<file path="src/rtl/mult_accum.sv">
// mult_accum: sums COUNT unsigned 10-bit products into an ACC_W-bit result.
// ACCUM collects products through a valid/ready handshake; HOLD presents the
// finished group sum until the downstream stage takes it.
// Optional build macro MULT_ACCUM_SAT_EN clamps the accumulator at its maximum
// value instead of wrapping when an addition carries out.
module mult_accum #(
   parameter int ACC_W = 16,
   parameter int COUNT = 4
) (
   input  logic             clock,
   input  logic             reset,
   input  logic             clear,
   input  logic             in_valid,
   output logic             in_ready,
   input  logic [9:0]       product,
   output logic             out_valid,
   input  logic             out_ready,
   output logic [ACC_W-1:0] acc_out,
   output logic             overflow
);

   // Counter is wide enough to hold COUNT itself, which keeps COUNT = 1 legal.
   localparam int                CNT_W = $clog2(COUNT + 1);
   localparam logic [CNT_W-1:0] LAST  = CNT_W'(COUNT - 1);

   typedef enum logic {
      ACCUM = 1'b0,
      HOLD  = 1'b1
   } state_t;

   state_t           state_reg, state_next;
   logic [ACC_W-1:0] acc_reg, acc_next;
   logic [CNT_W-1:0] count_reg, count_next;
   logic             overflow_reg, overflow_next;
   logic [ACC_W:0]   sum;
   logic [ACC_W-1:0] add_result;

   // One extra bit on the adder exposes the carry out of bit ACC_W-1.
   assign sum = {1'b0, acc_reg} + {{(ACC_W - 9){1'b0}}, product};

`ifdef MULT_ACCUM_SAT_EN
   // Clamp at all-ones on carry; products are unsigned, so once clamped the
   // value can only stay at the maximum for the rest of the group.
   assign add_result = sum[ACC_W] ? {ACC_W{1'b1}} : sum[ACC_W-1:0];
`else
   // Plain modulo-2^ACC_W wrap.
   assign add_result = sum[ACC_W-1:0];
`endif

   // Handshake outputs decode straight from registers so they are glitch free.
   assign in_ready  = (state_reg == ACCUM);
   assign out_valid = (state_reg == HOLD);
   assign acc_out   = acc_reg;
   assign overflow  = overflow_reg;

   // State and datapath registers; reset clears everything immediately.
   always_ff @(posedge clock or posedge reset) begin
      if (reset) begin
         state_reg    <= ACCUM;
         acc_reg      <= '0;
         count_reg    <= '0;
         overflow_reg <= 1'b0;
      end else begin
         state_reg    <= state_next;
         acc_reg      <= acc_next;
         count_reg    <= count_next;
         overflow_reg <= overflow_next;
      end
   end

   // Next-state and datapath decisions; clear overrides accept and handoff.
   always_comb begin
      state_next    = state_reg;
      acc_next      = acc_reg;
      count_next    = count_reg;
      overflow_next = overflow_reg;
      if (clear) begin
         state_next    = ACCUM;
         acc_next      = '0;
         count_next    = '0;
         overflow_next = 1'b0;
      end else begin
         case (state_reg)
            ACCUM: begin
               if (in_valid) begin
                  acc_next      = add_result;
                  count_next    = count_reg + CNT_W'(1);
                  overflow_next = overflow_reg | sum[ACC_W];
                  if (count_reg == LAST) begin
                     state_next = HOLD;
                  end
               end
            end
            HOLD: begin
               if (out_ready) begin
                  state_next    = ACCUM;
                  acc_next      = '0;
                  count_next    = '0;
                  overflow_next = 1'b0;
               end
            end
            default: begin
               state_next = ACCUM;
            end
         endcase
      end
   end

endmodule

</file>
<file path="config.mk">
export PLATFORM = asap7
export DESIGN_NAME = mult_accum
export DESIGN_NICKNAME = d
export VERILOG_FILES = /design/src/rtl/mult_accum.sv
export SDC_FILE = /design/constraint.sdc
export NUM_CORES = 1
export LEC_CHECK = 0
export BUFFER_PORTS_ARGS = -buffer_cell BUFx2_ASAP7_75t_R
export CORE_MARGIN = 2
export CORE_UTILIZATION = 35
export CORNER = BC
export DETAILED_ROUTE_END_ITERATION = 7
export PLACE_DENSITY_LB_ADDON = 0.2
export REMOVE_ABC_BUFFERS = 1
export SETUP_SLACK_MARGIN = 30.0
export SLEW_MARGIN = 20
export SYNTH_ARGS = -nofsm -noshare
export SYNTH_HDL_FRONTEND = slang
export SYNTH_SLANG_ARGS = --single-unit
export TNS_END_PERCENT = 100
</file>
<file path="constraint.sdc">
# times in ps, capacitances in fF
create_clock -name clock -period 310 [get_ports clock]
set_clock_uncertainty 20 [all_clocks]
set_input_delay 46.5 -clock clock [delete_from_list [all_inputs] [get_ports clock]]
set_output_delay 46.5 -clock clock [all_outputs]
set_load 0.5 [all_outputs]
</file>
<file path="asap7_excerpts/config.mk">
# Some lines of asap7/config.mk
# A value set with ?= is a default, which the design's own settings replace.
export DONT_USE_CELLS          = *x1p*_ASAP7* *xp*_ASAP7*
export DONT_USE_CELLS          += SDF* ICG*
export MIN_ROUTING_LAYER       ?= M2
export MIN_CLK_ROUTING_LAYER   ?= M4
export MAX_ROUTING_LAYER       ?= M7
</file>
<file path="asap7_excerpts/tech.lef">
# Some lines of asap7/lef/asap7_tech_1x_201209.lef
LAYER M1
  TYPE ROUTING ;
  DIRECTION VERTICAL ;
  PITCH 0.036 ;
  WIDTH 0.018 ;
END M1
LAYER M2
  TYPE ROUTING ;
  DIRECTION HORIZONTAL ;
  WIDTH 0.018 ;
  PITCH 0.045 0.036 ;
END M2
LAYER M3
  TYPE ROUTING ;
  DIRECTION VERTICAL ;
  PITCH 0.036 ;
  WIDTH 0.018 ;
END M3
LAYER M4
  TYPE ROUTING ;
  DIRECTION HORIZONTAL ;
  PITCH 0.048 ;
  WIDTH 0.024 ;
END M4
LAYER M5
  TYPE ROUTING ;
  DIRECTION VERTICAL ;
  PITCH 0.048 ;
  WIDTH 0.024 ;
END M5
LAYER M6
  TYPE ROUTING ;
  DIRECTION HORIZONTAL ;
  PITCH 0.064 ;
  WIDTH 0.032 ;
END M6
LAYER M7
  TYPE ROUTING ;
  DIRECTION VERTICAL ;
  PITCH 0.064 ;
  WIDTH 0.032 ;
  TYPE ROUTING ;
  DIRECTION VERTICAL ;
END M7
# Some lines of asap7/lef/asap7sc7p5t_28_R_1x_220121a.lef
SITE asap7sc7p5t
  CLASS CORE ;
  SIZE 0.054 BY 0.270 ;
END asap7sc7p5t
</file>
<file path="asap7_excerpts/setRC.tcl">
# Some lines of asap7/setRC.tcl
# Resistance in kohm and capacitance in fF, per um of wire. Final timing uses extracted values instead.
set_layer_rc -layer M2 -resistance 4.62311E-02 -capacitance 1.84542E-01
set_layer_rc -layer M3 -resistance 3.63251E-02 -capacitance 1.53955E-01
set_layer_rc -layer M4 -resistance 2.03083E-02 -capacitance 1.89434E-01
set_layer_rc -layer M5 -resistance 1.93005E-02 -capacitance 1.71593E-01
set_layer_rc -layer M6 -resistance 1.18619E-02 -capacitance 1.76146E-01
set_layer_rc -layer M7 -resistance 1.25311E-02 -capacitance 1.47030E-01
set_wire_rc -signal -resistance 3.23151E-02 -capacitance 1.73323E-01
set_wire_rc -clock -resistance 5.13971E-02 -capacitance 1.44549E-01
</file>
<file path="asap7_excerpts/cells.lib">
/* An excerpt, not the whole library; the values are those that the flow read. It holds, for a
   selection of cell families, the type with the most total area after synthesis of the first run.
   Some cells of the worst setup path after layout of the first run are included. Delay tables are
   given for some arcs of that path, cut to the rows and columns near its slews and loads. Of an
   arc's conditions, only those that set its delay on the path are kept. Units and nominal
   conditions, the same in each file, are given once. Everything else is left out. */
/* asap7/lib/NLDM/asap7sc7p5t_AO_RVT_FF_nldm_211120.lib.gz */
library (asap7sc7p5t_AO_RVT_FF_nldm_211120) {
  delay_model : table_lookup;
  capacitive_load_unit (1,ff);
  leakage_power_unit : "1pW";
  time_unit : "1ps";
  voltage_unit : "1V";
  nom_temperature : 0;
  nom_voltage : 0.77;
  operating_conditions (PVT_0P77V_0C) {
    process : 1;
    temperature : 0;
    voltage : 0.77;
  }
  lu_table_template (delay_template_7x7_x1) {
    variable_1 : input_net_transition;
    variable_2 : total_output_net_capacitance;
  }
  cell (AO21x1_ASAP7_75t_R) {
    area : 0.08748;
    leakage_power () {
      value : 82.0151;
    }
    pin (Y) {
      direction : output;
      function : "(A1 * A2) + (B)";
    }
    pin (A1) {
      direction : input;
      capacitance : 0.620008;
    }
    pin (A2) {
      direction : input;
      capacitance : 0.634173;
    }
    pin (B) {
      direction : input;
      capacitance : 0.634463;
    }
  }
  cell (AO21x2_ASAP7_75t_R) {
    area : 0.10206;
    pin (Y) {
      direction : output;
      function : "(A1 * A2) + (B)";
      timing () {
        related_pin : "B";
        timing_sense : positive_unate;
        timing_type : combinational;
        when : "(!A1 * A2)";
        cell_fall (delay_template_7x7_x1) {
          index_1 ("5, 10");
          index_2 ("2.88, 5.76");
          values ( \
            "20.662, 24.7912", \
            "21.7976, 25.9234" \
          );
        }
      }
    }
    pin (A1) {
      direction : input;
      capacitance : 0.619635;
    }
    pin (A2) {
      direction : input;
      capacitance : 0.635558;
    }
    pin (B) {
      direction : input;
      capacitance : 0.635811;
    }
  }
  cell (AO32x1_ASAP7_75t_R) {
    area : 0.11664;
    pin (Y) {
      direction : output;
      function : "(A1 * A2 * A3) + (B1 * B2)";
      timing () {
        related_pin : "A1";
        timing_sense : positive_unate;
        timing_type : combinational;
        when : "(A2 * A3 * B1 * !B2)";
        cell_fall (delay_template_7x7_x1) {
          index_1 ("5, 10");
          index_2 ("0.72, 1.44, 2.88");
          values ( \
            "19.0594, 21.4752, 25.5219", \
            "20.1212, 22.5202, 26.5851" \
          );
        }
      }
    }
    pin (A1) {
      direction : input;
      capacitance : 0.555933;
    }
    pin (A2) {
      direction : input;
      capacitance : 0.469737;
    }
    pin (A3) {
      direction : input;
      capacitance : 0.517448;
    }
    pin (B1) {
      direction : input;
      capacitance : 0.485909;
    }
    pin (B2) {
      direction : input;
      capacitance : 0.443089;
    }
  }
}
/* asap7/lib/NLDM/asap7sc7p5t_OA_RVT_FF_nldm_211120.lib.gz */
library (asap7sc7p5t_OA_RVT_FF_nldm_211120) {
  cell (OAI21x1_ASAP7_75t_R) {
    area : 0.11664;
    leakage_power () {
      value : 91.5746;
    }
    pin (Y) {
      direction : output;
      function : "(!A1 * !A2) + (!B)";
    }
    pin (A1) {
      direction : input;
      capacitance : 1.23921;
    }
    pin (A2) {
      direction : input;
      capacitance : 1.07892;
    }
    pin (B) {
      direction : input;
      capacitance : 1.37889;
    }
  }
}
/* asap7/lib/NLDM/asap7sc7p5t_SIMPLE_RVT_FF_nldm_211120.lib.gz */
library (asap7sc7p5t_SIMPLE_RVT_FF_nldm_250407) {
  lu_table_template (delay_template_7x7) {
    variable_1 : input_net_transition;
    variable_2 : total_output_net_capacitance;
  }
  cell (AND2x2_ASAP7_75t_R) {
    area : 0.08748;
    cell_leakage_power : 91.3895;
    leakage_power () {
      value : 91.3895;
    }
    pin (Y) {
      direction : output;
      function : "(A * B)";
      timing () {
        related_pin : "A";
        timing_sense : positive_unate;
        timing_type : combinational;
        cell_fall (delay_template_7x7) {
          index_1 ("10, 20, 40");
          index_2 ("1.44, 2.88");
          values ( \
            "16.4898, 18.7461", \
            "19.8157, 22.0731", \
            "25.0816, 27.4386" \
          );
        }
      }
    }
    pin (A) {
      direction : input;
      capacitance : 0.565527;
    }
    pin (B) {
      direction : input;
      capacitance : 0.577011;
    }
  }
  cell (AND3x2_ASAP7_75t_R) {
    area : 0.10206;
    pin (Y) {
      direction : output;
      function : "(A * B * C)";
      timing () {
        related_pin : "B";
        timing_sense : positive_unate;
        timing_type : combinational;
        cell_rise (delay_template_7x7) {
          index_1 ("5, 10, 20");
          index_2 ("1.44, 2.88");
          values ( \
            "20.4906, 23.4198", \
            "21.4611, 24.3906", \
            "23.4622, 26.3911" \
          );
        }
      }
    }
    pin (A) {
      direction : input;
      capacitance : 0.654126;
    }
    pin (B) {
      direction : input;
      capacitance : 0.612335;
    }
    pin (C) {
      direction : input;
      capacitance : 0.645518;
    }
  }
  cell (OR3x1_ASAP7_75t_R) {
    area : 0.08748;
    pin (Y) {
      direction : output;
      function : "(A) + (B) + (C)";
      timing () {
        related_pin : "B";
        timing_sense : positive_unate;
        timing_type : combinational;
        cell_rise (delay_template_7x7) {
          index_1 ("40, 80");
          index_2 ("1.44, 2.88, 5.76");
          values ( \
            "18.9615, 22.9153, 30.5989", \
            "22.368, 26.316, 33.9728" \
          );
        }
      }
    }
    pin (A) {
      direction : input;
      capacitance : 0.653695;
    }
    pin (B) {
      direction : input;
      capacitance : 0.613187;
    }
    pin (C) {
      direction : input;
      capacitance : 0.646268;
    }
  }
  cell (XNOR2x1_ASAP7_75t_R) {
    area : 0.17496;
    pin (Y) {
      direction : output;
      function : "(A * B) + (!A * !B)";
      timing () {
        related_pin : "A";
        timing_sense : positive_unate;
        timing_type : combinational;
        when : "B";
        cell_fall (delay_template_7x7) {
          index_1 ("40, 80, 160");
          index_2 ("1.44, 2.88");
          values ( \
            "22.8167, 25.9073", \
            "28.2472, 31.4364", \
            "35.6837, 39.1145" \
          );
        }
      }
    }
    pin (A) {
      direction : input;
      capacitance : 1.68122;
    }
    pin (B) {
      direction : input;
      capacitance : 1.69924;
    }
  }
  cell (XNOR2x2_ASAP7_75t_R) {
    area : 0.16038;
    cell_leakage_power : 154.365;
    leakage_power () {
      value : 154.365;
    }
    pin (Y) {
      direction : output;
      function : "(A * B) + (!A * !B)";
    }
    pin (A) {
      direction : input;
      capacitance : 1.08224;
    }
    pin (B) {
      direction : input;
      capacitance : 1.01434;
    }
  }
}
/* asap7/lib/NLDM/asap7sc7p5t_SEQ_RVT_FF_nldm_220123.lib */
library (asap7sc7p5t_SEQ_RVT_FF_nldm_220123) {
  lu_table_template (delay_template_7x7) {
    variable_1 : input_net_transition;
    variable_2 : total_output_net_capacitance;
  }
  cell (DFFASRHQNx1_ASAP7_75t_R) {
    area : 0.37908;
    leakage_power () {
      value : 190.671;
    }
    pin (QN) {
      direction : output;
      function : "IQN";
      timing () {
        related_pin : "CLK";
        timing_sense : non_unate;
        timing_type : rising_edge;
        cell_fall (delay_template_7x7) {
          index_1 ("20, 40, 80");
          index_2 ("5.76, 11.52, 23.04");
          values ( \
            "60.73, 76.2625, 103.966", \
            "64.8754, 80.4174, 108.155", \
            "70.3828, 85.9414, 113.695" \
          );
        }
      }
    }
    pin (CLK) {
      direction : input;
      capacitance : 0.503152;
    }
    pin (D) {
      direction : input;
      capacitance : 0.623429;
    }
    pin (RESETN) {
      direction : input;
      capacitance : 0.802909;
    }
    pin (SETN) {
      direction : input;
      capacitance : 1.16446;
    }
    ff (IQN,IQNN) {
      clear : "!SETN";
      clocked_on : "CLK";
      next_state : "!D";
      preset : "!RESETN";
    }
  }
}
</file>
The excerpt's cells in the synthesized netlist of the first run
- cells by type (library cell ; number ; total area (µm²)):
    DFFASRHQNx1 ; 21 ; 7.961
    XNOR2x2 ; 15 ; 2.406
    OAI21x1 ; 15 ; 1.750
    AND2x2 ; 16 ; 1.400
    AO21x1 ; 12 ; 1.050
    OR3x1 ; 8 ; 0.700
    XNOR2x1 ; 2 ; 0.350
    AO32x1 ; 2 ; 0.233
    AND3x2 ; 1 ; 0.102
    AO21x2 ; 1 ; 0.102
    other types (23) ; 102 ; 9.083
    total ; 195 ; 25.136

Cell delays on the worst setup path of the routed design of the first run
Loads are pin plus wire capacitance. Wire resistance can move a delay away from a plain table lookup.
- path kind: register to register
- clock arrival at the launching flip-flop: 34.9 ps
- arc by arc (library cell ; timing arc ; transitions ; input wire delay (ps) ; input slew (ps) ; fanout ; load capacitance (fF) ; cell delay (ps) ; output arrival (ps)):
    DFFASRHQNx1 ; CLK to QN ; rise to fall ; 0.0 ; 26.9 ; 5 ; 6.74 ; 64.6 ; 99.4
    XNOR2x1 ; A to Y ; fall to fall ; 0.5 ; 46.8 ; 2 ; 1.75 ; 24.4 ; 124.4
    AND2x2 ; A to Y ; fall to fall ; 0.1 ; 17.3 ; 2 ; 1.26 ; 18.6 ; 143.0
    AO32x1 ; A1 to Y ; fall to fall ; 0.1 ; 6.9 ; 1 ; 0.72 ; 19.4 ; 162.5
    AO21x2 ; B to Y ; fall to fall ; 0.1 ; 8.6 ; 3 ; 3.34 ; 21.9 ; 184.5
    AOI21x1 ; A1 to Y ; fall to rise ; 0.5 ; 13.3 ; 10 ; 10.18 ; 32.7 ; 217.7
    OR3x1 ; B to Y ; rise to rise ; 1.0 ; 65.6 ; 2 ; 2.16 ; 23.0 ; 241.7
    AND3x2 ; B to Y ; rise to rise ; 0.2 ; 16.2 ; 1 ; 0.71 ; 21.2 ; 263.2
- data arrival time: 263.2 ps
- data required time: 313.8 ps
- setup slack: 50.5 ps

==> results of run 1 <==
cell usage in the layout (no fill, tap or decap), types with 2 or more instances in the layout:
master,netlist,layout
AO22x1,7,7
OA21x2,7,7
OR3x1,8,8
AND2x2,16,16
XNOR2x2,15,15
NOR2x1,5,5
AO32x1,2,2
OR4x1,2,2
NAND2x1,11,11
BUFx2,3,37
TIEHIx1,1,21
OR2x2,4,4
AND3x1,9,9
AOI22x1,2,2
DFFASRHQNx1,21,21
OA211x2,7,7
AO21x1,12,12
INVx3,2,2
OAI21x1,15,15
INVx2,5,5
XNOR2x1,2,2
INVx1,23,23
AOI21x1,6,6
how the worst min path moves through the flow:
stage / endpoint / slack [ps] / depth (start not counted)
5_1_grt: overflow$_DFFE_PP0P_ / 10 / 3
3_3_place_gp: overflow$_DFFE_PP0P_ / 20 / 1
3_5_place_dp: overflow$_DFFE_PP0P_ / 20 / 1
6_report: overflow$_DFFE_PP0P_ / 11 / 3
4_1_cts: overflow$_DFFE_PP0P_ / 12 / 3
2_1_floorplan: overflow$_DFFE_PP0P_ / 18 / 1
cell type report:
class / count / area, µm²
Multi-Input combinational cell: 137 / 15.1
Tie cell: 21 / 0.919
Sequential cell: 21 / 7.96
Inverter: 31 / 1.53
Clock buffer: 4 / 0.292
Fill cell: 376 / 37.8
Timing Repair Buffer: 33 / 2.41
Tap cell: 60 / 1.75
tightest hold or removal path: stages:
cell and delay, ps:
BUFx2 11, AO21x1 16, AOI21x1 6
power groups by stage:
stage / sequential (mW) / clock, mW / combinational, mW
3_3_place_gp: 0.143 / 0 / 0.263
5_1_grt: 0.143 / 0.0540 / 0.274
2_1_floorplan: 0.139 / 0 / 0.217
4_1_cts: 0.141 / 0.0504 / 0.264
6_report: 0.141 / 0.0501 / 0.262
3_5_place_dp: 0.144 / 0 / 0.263
cell families (layout without fill, tap and decap cells):
logic type | count (synthesis) | after routing | synth area share [%]
buffers and inverters | 36 | 68 | 7.89
other | 1 | 21 | 0.174
flip-flops | 21 | 21 | 31.7
XOR/XNOR | 17 | 17 | 11.0
adder cells (fa/ha/maj) | 1 | 1 | 0.522
AND/OR/NAND/NOR | 56 | 56 | 19.7
AO/OA/AOI/OAI | 63 | 63 | 29.1
metal layers:
layer / track usage [%] / wire length, µm / up-vias / share of wire, %
M1: - / - / 739 / -
M3: 7.29 / 226 / 80 / 44
M4: 1.74 / 42 / 18 / 8.3
M5: 1.09 / 20 / 0 / 3.9
M6: 0 / 0 / 0 / 0
M2: 9.42 / 220 / 1018 / 43
M7: 0 / 0 / - / 0
stage by stage:
stage / std cells / instance area (µm²) / hold slack (ps) / power (mW) / util (%)
floorplan: 210 / 25.6 / 18.1 / 0.356 / -
global placement: 303 / 29.7 / 20.1 / 0.406 / 43.8
detailed placement: 303 / 29.7 / 19.6 / 0.407 / 43.8
CTS: 307 / 30.0 / 11.5 / 0.455 / 44.3
global route: 307 / 30.0 / 10.3 / 0.472 / 44.3
finish: 307 / 30.0 / 11.5 / 0.452 / 44.3
==> results_dict.tcl, run 1 <==
set metrics [dict create \
    outcome "completed" \
    largest_register_ff_count 16 \
    cp_cell_sequence "XNOR2x1, AND2x2, AO32x1, AO21x2, AOI21x1, OR3x1, AND3x2" \
    fin_tns_setup_ps 0 \
    max_stage_delay_ps 65 \
    synth_ff_type "DFFASRHQNx1" \
    syn_to_final_growth_pct 19.4 \
    start_util_pct 37.1 \
    cts_buffer_depth 2 \
    endpoint_kind "flip-flop" \
    fmax_mhz 3850 \
    crit_required_ps 314 \
    fin_nets 263 \
    cpLargestDelayFamily "compound AO/OA/AOI/OAI gates" \
    num_rows 30 \
    die_w_um 12.5 \
    slew_headroom_pct 57.6 \
    cts_tree "done" \
    tightest_slew_ps 136 \
    first_iter_violations 94 \
    critPathMaxFanout 10 \
    reg2reg_to "acc_out[15]$_DFFE_PP0P_" \
    syn_avg_cell_area_um2 0.129 \
    core_area_um2 67.8 \
    switchingPower_uw 187 \
    place.gp.congestion 0.539 \
    ctsHtreeMaxLevel 1 \
    reg2reg_depth 7 \
    clock-sinks 21 \
    io_buffers 33 \
    critPathKind "flip-flop to flip-flop" \
    cts-root-buf "BUFx2" \
    pwr-share-comb_pct 57.9 \
    path_buf_inv 0 \
    p_clk_share_pct 11.1 \
    max-vdd-ir-drop_mv 2.68 \
    final_max_slew_viol_count 0 \
    synth.area.top_cells "DFFASRHQNx1 (32%), XNOR2x2 (9.6%), OAI21x1 (7.0%)" \
    cts-hold-fix-buffers 0 \
    fin_crit_sh_pct 83.7 \
    sw_frac_of_total_pct 41.4 \
    async_flop_share_pct 100 \
    holdCritStartpoint "out_ready" \
    grt.total_usage_pct 4.00 \
    p_int_uw 265 \
    viasPerCell 6.04 \
    drtAntennaViolNets 0 \
    dieHeight_um 12.5 \
    netlist_top_cells_count "INVx1 (23), DFFASRHQNx1 (21), AND2x2 (16)" \
    drive_above_1_share_pct 40.1 \
    leakage_nw 15.7 \
    grt_start_max_net_pins 22 \
    cts_resized 0 \
    crit_path_top_delay_cell "DFFASRHQNx1" \
    setup_viol 0 \
    p_seq_share_pct 31.1 \
    fin_crit_ps 259 \
    grt_overflow_total 0 \
    hold_violations 0 \
    post-synth-top-count-cell "INVx1" \
    r2r_slack_ps 51 \
    cp.arrival_ps 263 \
    post-cts-setup-buffers 0 \
    maxCapViolations 0 \
    ys_seq_area_share_pct 31.7 \
    clkLatencyLatePin_ps 36 \
    finalWorstSetupSlack_ps 50.5 \
    routed_wl_um 509 \
    path_clk_slew_ps 27 \
    die-area_um2 156 \
    ios 34 \
    synth_top_area_share_pct 31.7 \
    ys_seq_elements 21 \
    dr.pass1.iters 3 \
    yosysTopAreaCell "DFFASRHQNx1" \
    ys_types 33 \
    start_kind "flip-flop" \
    p_per_area_nw_per_um2 15100 \
    postSynthCellCount 195 \
    diodes 0 \
    wire_per_inst_um 1.66 \
    grt_pass1_wl_um 824 \
    drc_errors 0 \
    place_worst_setup_slack_ps 54.1 \
    endpoint "acc_out[15]$_DFFE_PP0P_" \
    critPathLaunch "acc_out[5]$_DFFE_PP0P_" \
    cp.depth 7 \
    grt_pass1_vias 1720 \
    num_vias 1855 \
    yosysWarnings 1 \
    dp_hpwl_um 408 \
    hold_path_class "primary input to flip-flop" \
    rsz0062_at_grt "no" \
    reg2reg_from "acc_out[5]$_DFFE_PP0P_" \
    syn_area_um2 25.1 \
    numCtsBuffers 3 \
]
Power figures use the tool's default switching activity.
==> run 2, diff against run 1 <==
Clock period 310 ps to 240 ps, I/O delays scaled along.
==> results_dict.tcl, run 2 (synthesized netlist as in run 1, its figures left out) <==
set metrics [dict create \
    start_kind "flip-flop" \
    min_to "overflow$_DFFE_PP0P_" \
    drive_above_1_share_pct 46.7 \
    cp_cell_sequence "XNOR2x2, BUFx3, NAND2x1, AND3x1, AOI21x1, OA211x2, OA211x2, AO221x1" \
    tightest_slew_ps 139 \
    stdcell_area_um2 32.9 \
    fmax_mhz 4320 \
    critPathKind "flip-flop to flip-flop" \
    cts_buffer_depth 2 \
    rsz0062_at_grt "yes" \
    drtAntennaViolNets 0 \
    die_w_um 12.5 \
    dieHeight_um 12.5 \
    fin_tns_setup_ps 0 \
    ios 34 \
    hold_violations 0 \
    endpoint_kind "flip-flop" \
    io_buffers 33 \
    setup_viol 0 \
    outcome "completed" \
    ctsHtreeMaxLevel 1 \
    p_per_area_nw_per_um2 20000 \
    fin_crit_ps 232 \
    layout_common_cells "BUFx2 (38), BUFx3 (25), INVx1 (23), DFFASRHQNx1 (21), TIEHIx1 (21)" \
    clkLatencyLatePin_ps 36 \
    placed_cell_area_um2 31.2 \
    maxCapViolations 0 \
    cts_tree "done" \
    core_area_um2 67.8 \
    dr.pass1.iters 2 \
    final_max_slew_viol_count 0 \
    finalCoreUtilization_pct 48.5 \
    place.gp.congestion 0.551 \
    start_util_pct 37.1 \
    reg2reg_from "acc_out[4]$_DFFE_PP0P_" \
    cp.arrival_ps 248 \
    grt.total_usage_pct 4.46 \
    reg2reg_depth 8 \
    largest_register_ff_count 16 \
    cpMostUsedCell "OA211x2" \
    finalWorstSetupSlack_ps 8.46 \
    critPathMaxFanout 3 \
    place_worst_setup_slack_ps -1.03 \
    slew_headroom_pct 56.5 \
    cts-root-buf "BUFx2" \
    hold_path_class "primary input to flip-flop" \
    viasPerCell 5.94 \
    max_stage_delay_ps 54 \
    diodes 0 \
    crit_path_top_delay_cell "DFFASRHQNx1" \
    numCtsBuffers 3 \
    crit_required_ps 256 \
    grt_pass1_wl_um 904 \
    grt_overflow_total 0 \
    grt_pass1_vias 1914 \
    drc_errors 0 \
    syn_to_final_growth_pct 30.9 \
    grt_start_max_net_pins 22 \
    die-area_um2 156 \
    path_clk_slew_ps 28 \
    dp_hpwl_um 437 \
    max-vdd-ir-drop_mv 4.15 \
    final_common_cell "BUFx2" \
    whs_path_depth 3 \
    num_vias 1995 \
    leakage_nw 19.0 \
    finalNonFillerCells 336 \
    wire_per_inst_um 1.66 \
    post-place-cells 320 \
    holdCritStartpoint "clear" \
    r2r_slack_ps 8 \
    fin_nets 292 \
    first_iter_violations 54 \
    num_rows 30 \
    fin_crit_sh_pct 96.5 \
    routed_wl_um 558 \
    clock-sinks 21 \
    reg2reg_to "acc_out[8]$_DFFE_PP0P_" \
]
==> run 2: cell types whose count changed in the layout (fill, tap and decap cells not counted), sizes merged <==
cell / change
BUF: +28
AOI21: +1
==> run 2: critical path: cells and delay by family (launching register included) <==
kind | cells | cell delay, ps
AOI/OAI and AO/OA | 4 | 82
and+or+nand+nor | 2 | 30
buffers and inverters | 1 | 14
DFF | 1 | 54
xor gates and xnor gates | 1 | 30
==> run 2: cell type report <==
| class | instances | area [µm²] |
|---|---|---|
| clock buffers | 4 | 0.292 |
| multi-input cells | 138 | 15.5 |
| flip-flops and latches | 21 | 7.96 |
| well taps | 60 | 1.75 |
| fillers | 408 | 34.9 |
| repair buffers | 61 | 4.96 |
| tie cells | 21 | 0.919 |
| inverters | 31 | 1.53 |
==> run 2: per-layer routing <==
metal | vias up | wire length, µm | GRT usage (%)
M1 | 798 | - | -
M2 | 1102 | 229 | 9.87
M3 | 74 | 264 | 8.85
M4 | 21 | 43 | 1.80
M5 | 0 | 21 | 1.09
M6 | 0 | 0 | 0
M7 | - | 0 | 0
==> run 2: worst max-delay path by stage <==
stage / startpoint / end / slack, ps
2_1_floorplan: acc_out[5]$_DFFE_PP0P_ / acc_out[15]$_DFFE_PP0P_ / -4
3_3_place_gp: acc_out[3]$_DFFE_PP0P_ / acc_out[15]$_DFFE_PP0P_ / 2
3_5_place_dp: acc_out[3]$_DFFE_PP0P_ / acc_out[15]$_DFFE_PP0P_ / -1
4_1_cts: acc_out[3]$_DFFE_PP0P_ / acc_out[15]$_DFFE_PP0P_ / 8
5_1_grt: acc_out[6]$_DFFE_PP0P_ / acc_out[15]$_DFFE_PP0P_ / 3
6_report: acc_out[4]$_DFFE_PP0P_ / acc_out[8]$_DFFE_PP0P_ / 8
==> run 2: repair_timing <==
action,4_1_cts,5_1_grt
hold buffers,1,0
endpoints found under the hold margin,2,0
pin swaps,17,12
cloned,1,0
setup buffers,7,3
setup endpoints to repair,14,13
gates resized for setup,4,2
==> run 2: through the flow <==
step	total power [mW]	hold slack, ps
finish	0.658	1.13
global route	0.685	0.436
CTS	0.646	0.962
detailed placement	0.557	19.9
global placement	0.555	19.9
floorplan	0.460	18.1
==> run 2: power breakdown <==
part / internal [mW] / switching (mW) / leakage (nW)
clock: 0.0224 / 0.0427 / 0.174
combinational: 0.243 / 0.182 / 16.7
sequential: 0.131 / 0.0367 / 2.21
total: 0.396 / 0.262 / 19.0
